[config.mk]
export PLATFORM = asap7
export DESIGN_NAME = nbit_4x1_multiplexer
export DESIGN_NICKNAME = d
export VERILOG_FILES = /design/src/rtl/nbit_4x1_multiplexer.sv
export SDC_FILE = /design/constraint.sdc
export NUM_CORES = 1
export LEC_CHECK = 0
export BUFFER_PORTS_ARGS = -buffer_cell BUFx4_ASAP7_75t_R
export CAP_MARGIN = 40
export CORE_ASPECT_RATIO = 0.9
export CORE_MARGIN = 0.5
export CORE_UTILIZATION = 43
export CORNER = TC
export CTS_CLUSTER_SIZE = 30
export DETAILED_ROUTE_END_ITERATION = 16
export PLACE_DENSITY = 0.75
export SLEW_MARGIN = 20
export SYNTH_ARGS = -nofsm -noshare
export SYNTH_HDL_FRONTEND = slang
export SYNTH_SLANG_ARGS = --single-unit
[constraint.sdc]
# times in ps, capacitances in fF
create_clock -name clk -period 190 [get_ports clk]
set_input_delay 47.5 -clock clk [delete_from_list [all_inputs] [get_ports clk]]
set_output_delay 47.5 -clock clk [all_outputs]
set_load 0.5 [all_outputs]
[src/rtl/nbit_4x1_multiplexer.sv]
`default_nettype none
// ============================================================================
// Module   : nbit_4x1_multiplexer
// Purpose  : N-bit 4-to-1 multiplexer. It has a zero-latency combinational
//            output and a registered capture path. The capture path stores
//            the mux output, the select value and two status flags.
// Revision : 1.0 - initial release
// ----------------------------------------------------------------------------
// Ports
//   clk      in   1  rising-edge clock for all registers
//   rst      in   1  asynchronous, active-high reset
//   A..D     in   N  data inputs, chosen by S = 00 / 01 / 10 / 11
//   S        in   2  select
//   en       in   1  capture enable for the registered path
//   Y        out  N  combinational mux output
//   Y_reg    out  N  Y captured on an enabled edge
//   S_reg    out  2  S captured together with Y_reg
//   valid    out  1  high for the cycle that follows each capture
//   sel_chg  out  1  high after a capture whose S differs from the old S_reg
//   P_reg    out  1  even-parity XOR of the captured Y
//                    (present only when NBIT_MUX_PARITY_EN is defined)
// Configuration macro: NBIT_MUX_PARITY_EN
// ============================================================================
module nbit_4x1_multiplexer #(
  parameter int N = 4
) (
  input  logic         clk,
  input  logic         rst,
  input  logic [N-1:0] A,
  input  logic [N-1:0] B,
  input  logic [N-1:0] C,
  input  logic [N-1:0] D,
  input  logic [1:0]   S,
  input  logic         en,
  output logic [N-1:0] Y,
  output logic [N-1:0] Y_reg,
  output logic [1:0]   S_reg,
  output logic         valid,
  output logic         sel_chg
`ifdef NBIT_MUX_PARITY_EN
  ,
  output logic         P_reg
`endif
);

  logic [N-1:0] y_reg_d, y_reg_q;
  logic [1:0]   s_reg_d, s_reg_q;
  logic         valid_d, valid_q;
  logic         sel_chg_d, sel_chg_q;

  // Combinational mux. A select that holds X or Z falls through to the
  // default branch, so the output is all zeros.
  always_comb begin
    Y = '0;
    case (S)
      2'b00:   Y = A;
      2'b01:   Y = B;
      2'b10:   Y = C;
      2'b11:   Y = D;
      default: Y = '0;
    endcase
  end

  // Next-state logic for the capture path. Y_reg and S_reg keep their value
  // when en is low. The flags are single-cycle pulses tied to a capture.
  always_comb begin
    y_reg_d   = y_reg_q;
    s_reg_d   = s_reg_q;
    valid_d   = 1'b0;
    sel_chg_d = 1'b0;
    if (en) begin
      y_reg_d   = Y;
      s_reg_d   = S;
      valid_d   = 1'b1;
      sel_chg_d = (S != s_reg_q);
    end
  end

  always_ff @(posedge clk or posedge rst) begin
    if (rst) begin
      y_reg_q   <= '0;
      s_reg_q   <= 2'b00;
      valid_q   <= 1'b0;
      sel_chg_q <= 1'b0;
    end else begin
      y_reg_q   <= y_reg_d;
      s_reg_q   <= s_reg_d;
      valid_q   <= valid_d;
      sel_chg_q <= sel_chg_d;
    end
  end

  assign Y_reg   = y_reg_q;
  assign S_reg   = s_reg_q;
  assign valid   = valid_q;
  assign sel_chg = sel_chg_q;

`ifdef NBIT_MUX_PARITY_EN
  logic p_reg_d, p_reg_q;

  // Parity is captured under the same enable as Y_reg, so the two stay
  // consistent with each other.
  always_comb begin
    p_reg_d = p_reg_q;
    if (en) begin
      p_reg_d = ^Y;
    end
  end

  always_ff @(posedge clk or posedge rst) begin
    if (rst) begin
      p_reg_q <= 1'b0;
    end else begin
      p_reg_q <= p_reg_d;
    end
  end

  assign P_reg = p_reg_q;
`endif

endmodule
`default_nettype wire

==> results.toml, run 1 <==
[logic_synthesis]
synth_common_cells = "INVx1, AOI21x1, DFFASRHQNx1"
syn_inst = 62
netlist.area_leader.share = 0.3574
synth_area_leaders = "DFFASRHQNx1, AOI21x1, AOI221x1"
avgSynthCellArea_sq_um = 0.1369
yosys_register_bits = 8
yosysSeqAreaShare = 0.3574
yosys.area.top_type = "DFFASRHQNx1"
synthFlopType = "DFFASRHQNx1"
synth_most_common_cell = "INVx1"
ys_warn_count = 1
synth_cell_types = 15
ys_async_sr_fraction = 1.000
synth_area_sq_um = 8.486

[clock_tree]
clock_tree.root_cell = "BUFx2"
clockBufferDepth = 2
cts_tree = "built"
numCtsBuffers = 3
cts_num_sinks = 8
cts-htree-levels = 1
clk_latency_ps = 37
path_clk_slew_ps = 14
ctsHoldBuffers = 0

[floorplan]
core_area_sq_um = 18.59
io_pins = 33
die_w_microns = 5.682
start_util = 0.4565
die_y_microns = 5.214
die-area_sq_um = 29.63
num_rows = 15

[final_layout]
fin_area_sq_um = 14.62
fillCellCount = 104
antenna_cells = 0
utilization = 0.7867
syn_to_final_growth_pct = 72.33
post_route_cells_drive_above_1_share = 0.6068
largest_reg_flops = 4
nets = 140

[critical_path]
worstSetupStartpoint = "S[0]"
ff2ff_path_depth = 3
r2r_setup_slack_ps = 37
worstSetupPathType = "input pin to output pin"
worstReg2RegStart = "S_reg[1]"
start_kind = "input pin"
crit_arrival_ps = 144
cp_max_fo = 7
critPathRequiredTime_ps = 143
endpoint_kind = "output pin"
r2r-end = "sel_chg"

[min_path]
hold_path_class = "input pin to register"
hold_depth = 1
holdPathEnd = "valid"
hold_start = "en"

[placement]
dp_slack_ps = -27.51
routabilityCongestion = 0.4791
portBuffers = 32
dp_hpwl_microns = 134.4
placed_area_sq_um = 13.63

[job]
max_cap_violations = 0

[status]
violations = "negative setup slack"
status = "finished, violations left"

[timing]
drv_slew = 0
post-route-min-period_ps = 191.9
fmax_ghz = 5.212
rsz0062_at_grt = "true"
fin_skew_ps = 2.040
worstMarginPinSlew_ps = 62.62
fin_crit_sh = 1.010
hold_slack_ps = 28.67
hold_viol = 0
setup_ws_ps = -1.863
setup_viol = 4
maxSlewHeadroom = 0.8043

[route]
via_per_inst = 4.741
ant_nets = 0
firstDrtPassIters = 2
wirelength_microns = 155
wire_per_inst_microns = 1.054
drc_errors = 0
via_count = 697
drtIter0Drc = 22

[pwr]
powerDensity_nw_per_um2 = 10280
max-vdd-ir-drop_uv = 4022
leakage_nw = 11.51

[grt]
grt_overflow = 0
grt_usage = 0.07601
grt_pass1_vias = 759
grt_max_degree = 11
grt_first_pass_wirelength_microns = 281
[worst max-delay path, stage by stage]
cell and delay [ps]:
BUFx12f 16, NAND2x2 8, OA211x2 37, AOI21x1 16
BUFx4f 18
[area by class of cell]
type	count	area [sq um]	area share
Clock buffer	3	0.2187	0.01496
Inverter	16	0.7290	0.04985
Timing Repair Buffer	47	4.913	0.3360
Tie cell	8	0.3499	0.02393
Tap cell	30	0.8748	0.05982
Sequential cell	8	3.033	0.2074
Multi-Input combinational cell	35	4.505	0.3081
[power by group]
part	leakage [nW]	total, mW	internal [mW]	switching [mW]
clock	0.205	0.0312	0.0161	0.0151
combinational	9.84	0.0682	0.0433	0.0249
sequential	1.47	0.0510	0.0482	0.00273
[cells in the final DEF, fill, tap and decap left out, drive strengths merged]
cell type | Yosys | routed
OA211 | 4 | 4
AND2 | 9 | 9
NAND2 | 5 | 5
TIEHI | 1 | 8
XNOR2 | 2 | 2
INV | 16 | 16
DFFASRHQN | 8 | 8
AOI21 | 9 | 9
BUF | 2 | 50
AOI221 | 4 | 4
OA21 | 2 | 2
[routing by layer]
metal	wire [microns]	vias up	GRT usage
M1	-	298	-
M2	49	345	0.1399
M3	83	41	0.1621
M4	13	13	0.02347
M5	9	0	0.04309
M6	0	0	0
M7	0	-	0
[timing repair]
action / CTS / global route
setup endpoints to repair: 6 / 5
cloned: 1 / 0
resized for setup: 15 / 2
endpoints found under the hold margin: 0 / 0
pin swaps: 7 / 7
setup buffers: 2 / 0
[cell families after synthesis]
family / count (synthesis) / synth area share
DFF: 8 / 0.3574
AOI/OAI and AO/OA: 19 / 0.2990
and+or+nand+nor: 14 / 0.1718
xor gates and xnor gates: 2 / 0.03952
other: 1 / 0.005155
buffers and inverters: 18 / 0.1271
[worst max path at each step]
| stage | end | depth (start not counted) | slack (ps) |
|---|---|---|---|
| finish | Y[1] | 5 | -2 |
| global route | Y[0] | 5 | -4 |
| CTS | Y[0] | 5 | -6 |
| detailed placement | Y[0] | 5 | -28 |
| global placement | Y[3] | 5 | -26 |
| floorplan | Y[0] | 3 | 32 |
[through the flow]
step	power, mW	TNS (ps)	std cells
after floorplan	0.08143	0	69
after global placement	0.1142	-112.5	141
after detailed placement	0.1152	-124.6	141
after CTS	0.1510	-13.13	147
after global routing	0.1559	-16.42	147
final	0.1504	-5.558	147
Note: power is estimated with default switching activity, not from simulation.
==> run 2: changes to the inputs <==
--- a/config.mk
+++ b/config.mk
@@ -11,9 +11,11 @@
 export CORE_MARGIN = 0.5
 export CORE_UTILIZATION = 43
 export CORNER = TC
+export CTS_BUF_LIST = BUFx8_ASAP7_75t_R
 export CTS_CLUSTER_SIZE = 30
 export DETAILED_ROUTE_END_ITERATION = 16
 export PLACE_DENSITY = 0.75
+export RECOVER_POWER = 50
 export SLEW_MARGIN = 20
 export SYNTH_ARGS = -nofsm -noshare
 export SYNTH_HDL_FRONTEND = slang
==> run 2 against run 1 <==
Compared with the run above:
- the run still ends with negative setup slack unresolved
- cell count grew 0.68%
- sequential share of layout area shrank 0.60 points
- setup slack lost 1.2 ps
- via count grew 1.7%
- total power grew 27%
- critical path depth is the same
- routed wire length grew 3.2%
- sequential power is essentially flat
- register-to-register slack lost 5 ps
- largest cell class unchanged
- largest power group is now clock
==> results.toml, run 2 (same netlist as run 1, synthesis figures left out) <==
[route]
wire_per_inst_microns = 1.081
via_per_inst = 4.791
wirelength_microns = 160
drc_errors = 0
ant_nets = 0
via_count = 709
firstDrtPassIters = 2
drtIter0Drc = 17

[critical_path]
critPathRequiredTime_ps = 143
crit_arrival_ps = 146
start_kind = "input pin"
cp_max_fo = 7
endpoint_kind = "output pin"
worstSetupPathType = "input pin to output pin"

[pwr]
powerDensity_nw_per_um2 = 12670
finalPower_mw = 0.1908
leakage_nw = 12.15
max-vdd-ir-drop_uv = 5304

[job]
max_cap_violations = 0

[timing]
fmax_ghz = 5.181
setup_ws_ps = -3.029
setup_viol = 5
fin_skew_ps = 0.7897
hold_viol = 0
worstMarginPinSlew_ps = 62.89
rsz0062_at_grt = "true"
post-route-min-period_ps = 193.0
hold_slack_ps = 23.58
fin_crit_sh = 1.016
maxSlewHeadroom = 0.8035
drv_slew = 0

[floorplan]
die_y_microns = 5.214
die_w_microns = 5.682
start_util = 0.4565
die-area_sq_um = 29.63
core_area_sq_um = 18.59
num_rows = 15
io_pins = 33

[placement]
routabilityCongestion = 0.4791
portBuffers = 32
dp_slack_ps = -27.51
dp_hpwl_microns = 134.4

[final_layout]
nets = 141
final_cell_mix = "BUFx4, BUFx3, INVx1"
multi_input_area_sq_um = 4.564
utilization = 0.8102
fillCellCount = 99
final_common_cell = "BUFx4"
antenna_cells = 0
largest_reg_flops = 4
register_area_sq_um = 3.033
syn_to_final_growth_pct = 77.48
post_route_cells_drive_above_1_share = 0.6186

[grt]
grt_pass1_vias = 769
grt_overflow = 0
grt_first_pass_wirelength_microns = 289
grt_max_degree = 11
grt_usage = 0.07865

[clock_tree]
ctsHoldBuffers = 0
clockBufferDepth = 2
cts_tree = "built"
cts_num_sinks = 8
path_clk_slew_ps = 10
cts-htree-levels = 1
numCtsBuffers = 3
clock_tree.root_cell = "BUFx8"
clk_latency_ps = 41

[status]
violations = "negative setup slack"
status = "finished, violations left"

[min_path]
hold_path_class = "input pin to register"
## run 2: worst max-delay path, stage by stage
cell     delay, ps
BUFx12f         16
NAND2x2          8
OA211x2         39
AOI21x1         16
BUFx4f          18
## run 2: layout make-up
type                       count  area share
clock buffer                   3     0.03485
sequential                     8      0.2014
inverter                      16     0.04840
multi-input combinational     35      0.3030
timing repair buffer          48      0.3311
tie                            8     0.02323
tap                           30     0.05808
## run 2: what timing repair did
item,4_1_cts,5_1_grt
setup buffers,2,1
gates resized for setup,15,4
endpoints found under the setup margin,6,6
gates cloned,1,0
pin swaps,6,8
## run 2: power by group
group	total, mW	internal, mW	switching (mW)
clock network	0.0701	0.0532	0.0169
logic	0.0694	0.0439	0.0255
registers	0.0512	0.0484	0.00278
## run 2: routing by layer
layer	up-vias	part of all wire	routed length (microns)	track usage
M7	-	0	0	0
M6	0	0	0	0
M5	0	0.056	9	0.04309
M4	13	0.063	10	0.02191
M3	37	0.54	86	0.1676
M2	359	0.34	54	0.1487
M1	300	-	-	-
## run 2: path summary, 6_finish.rpt
path / end / startpoint / cells past startpoint / slack [ps]
max: Y[0] / S[0] / 5 / -3
min: valid / en / 1 / 24
max reg2reg: sel_chg / S_reg[0] / 4 / 32
min reg2reg: Y_reg[3] / Y_reg[3] / 2 / 74
max in group asynchronous: Y_reg[2] / rst / 2 / 150
min in group asynchronous: S_reg[0] / rst / 2 / 27
## run 2: through the flow
step / instances / area [sq um] / TNS, ps
5_1_grt: 148 / 15.06 / -24.56
6_report: 148 / 15.06 / -9.583
4_1_cts: 147 / 14.90 / -14.87
2_1_floorplan: 69 / 8.792 / 0
3_5_place_dp: 141 / 13.63 / -124.6
3_3_place_gp: 141 / 13.63 / -112.5
==> run 3: changes to the inputs <==
==> constraint.sdc (replaced) <==
# times in ps, capacitances in fF
create_clock -name clk -period 190 [get_ports clk]
set_input_delay 47.5 -clock clk [delete_from_list [all_inputs] [get_ports clk]]
set_output_delay 47.5 -clock clk [all_outputs]
set_load 2 [all_outputs]
==> run 3 against run 2 <==
Compared with the run above:
- the run still ends with negative setup slack unresolved
- design area rose by 0.48%
- register-to-register slack barely moved
- routed wire length fell by 3.8%
- clock power barely moved
- setup slack improved by 0.23 ps
- worst hold slack improved by 1.5 ps
- total power rose by 3.1%
- clock-buffer cell count did not move
- cell count rose by 0.68%
- via count rose by 0.56%
- clock skew fell by 0.12 ps
- core utilization rose by 0.39 points
- largest power group is now combinational logic
==> results.toml, run 3 (same netlist as run 1, synthesis figures left out) <==
[route]
dr_wl_m3_microns = 77
drc_errors = 0
ant_nets = 0
wl_m4_microns = 15
wire_per_inst_microns = 1.034
m2Wirelength_microns = 52
via_per_inst = 4.785
firstDrtPassIters = 2
wirelength_microns = 154
routed.top_layer = "M5"
drtIter0Drc = 11
via_count = 713

[floorplan]
die-area_sq_um = 29.63
core_area_sq_um = 18.59
num_rows = 15
die_y_microns = 5.214
die_w_microns = 5.682
start_util = 0.4565
io_pins = 33

[placement]
dp_hpwl_microns = 130.2
placed_area_sq_um = 13.63
portBuffers = 32
routabilityCongestion = 0.4792

[status]
violations = "negative setup slack"
status = "finished, violations left"

[critical_path]
start_kind = "input pin"
endpoint_kind = "output pin"
ff2ff_path_depth = 4
worstSetupPathType = "input pin to output pin"
critPathRequiredTime_ps = 143
r2r-end = "sel_chg"
worstReg2RegStart = "S_reg[0]"
r2r_setup_slack_ps = 31
crit_arrival_ps = 145
cp_max_fo = 7

[timing]
rsz0062_at_grt = "true"
hold_viol = 0
hold_slack_ps = 25.03
fmax_ghz = 5.187
setup_viol = 5
worstMarginPinSlew_ps = 62.44
post-route-min-period_ps = 192.8
drv_slew = 0
fin_skew_ps = 0.6690
maxSlewHeadroom = 0.8049
fin_crit_sh = 1.015
setup_ws_ps = -2.797

[pwr]
leakage_nw = 12.27
powerDensity_nw_per_um2 = 13000
max-vdd-ir-drop_uv = 6900

[job]
max_cap_violations = 0

[grt]
grt_usage = 0.07914
grt_overflow = 0
grt_max_degree = 11
grt_first_pass_wirelength_microns = 289
grt_pass1_vias = 746

[clock_tree]
numCtsBuffers = 3
clk_latency_ps = 41
clockBufferDepth = 2
cts_tree = "built"
path_clk_slew_ps = 10
cts-htree-levels = 1
cts_num_sinks = 8
clock_tree.root_cell = "BUFx8"

[final_layout]
final_common_cell = "BUFx4"
post_route_cells_drive_above_1_share = 0.6134
fillCellCount = 91
fin_area_sq_um = 15.13
antenna_cells = 0
syn_to_final_growth_pct = 78.34
largest_reg_flops = 4
final_cell_mix = "BUFx4, BUFx3, INVx1"
nets = 142

[min_path]
hold_path_class = "input pin to register"
holdPathEnd = "valid"
hold_start = "en"
hold_depth = 1
==> run 3: changes by cell type in the layout (fill, tap and decap cells not counted) <==
cell / change
BUFx2: -1
BUFx3: +1
BUFx4f: +1
NAND2x1: +1
NAND2x2: -1
==> run 3: critical path, cell delays in order <==
cell and delay (ps):
BUFx12f 16, NAND2x1 8, OA211x2 38, AOI21x1 15, BUFx4f 20
==> run 3: worst max path at each step <==
stage               from   end  slack, ps  depth (start not counted)
global route        S[0]  Y[3]         -6                          5
CTS                 D[3]  Y[3]         -8                          5
finish              S[0]  Y[3]         -3                          5
global placement    S[0]  Y[3]        -29                          5
floorplan           S[0]  Y[0]         26                          3
detailed placement  S[0]  Y[3]        -30                          5
==> run 3: cell type report <==
type / instances / area, sq um / share of cell area
timing repair buffer: 49 / 5.118 / 0.3382
sequential: 8 / 3.033 / 0.2004
clock buffer: 3 / 0.5249 / 0.03468
tap: 30 / 0.8748 / 0.05780
tie: 8 / 0.3499 / 0.02312
multi-input combinational: 35 / 4.505 / 0.2977
inverter: 16 / 0.7290 / 0.04817
==> run 3: layer usage <==
layer,global-route usage,vias to the layer above
M1,-,303
M2,0.1615,349
M3,0.1512,44
M4,0.03130,17
M5,0.04606,0
M6,0,0
M7,0,-
==> run 3: per-stage QoR <==
step                setup TNS, ps  utilization  setup WS, ps  power, mW  cells
finish                     -10.07       0.8141        -2.797     0.1967    149
global route               -28.03       0.8141        -6.452     0.2033    149
CTS                        -19.74       0.8024        -7.986     0.1952    147
detailed placement         -130.3       0.7333        -29.56     0.1197    141
global placement           -120.6       0.7333        -28.54     0.1190    141
floorplan                       0            -         25.53    0.08622     69
==> run 3: timing repair <==
item                                    in CTS  in global routing
endpoints found under the setup margin       6                  8
pin swaps                                    7                  7
hold buffers                                 0                  0
gates cloned                                 1                  0
setup buffers                                2                  2
resized for setup                           16                  3
==> run 3: power breakdown <==
group          switching [mW]  internal (mW)
clock network          0.0169         0.0532
logic                  0.0303         0.0452
registers             0.00264         0.0484
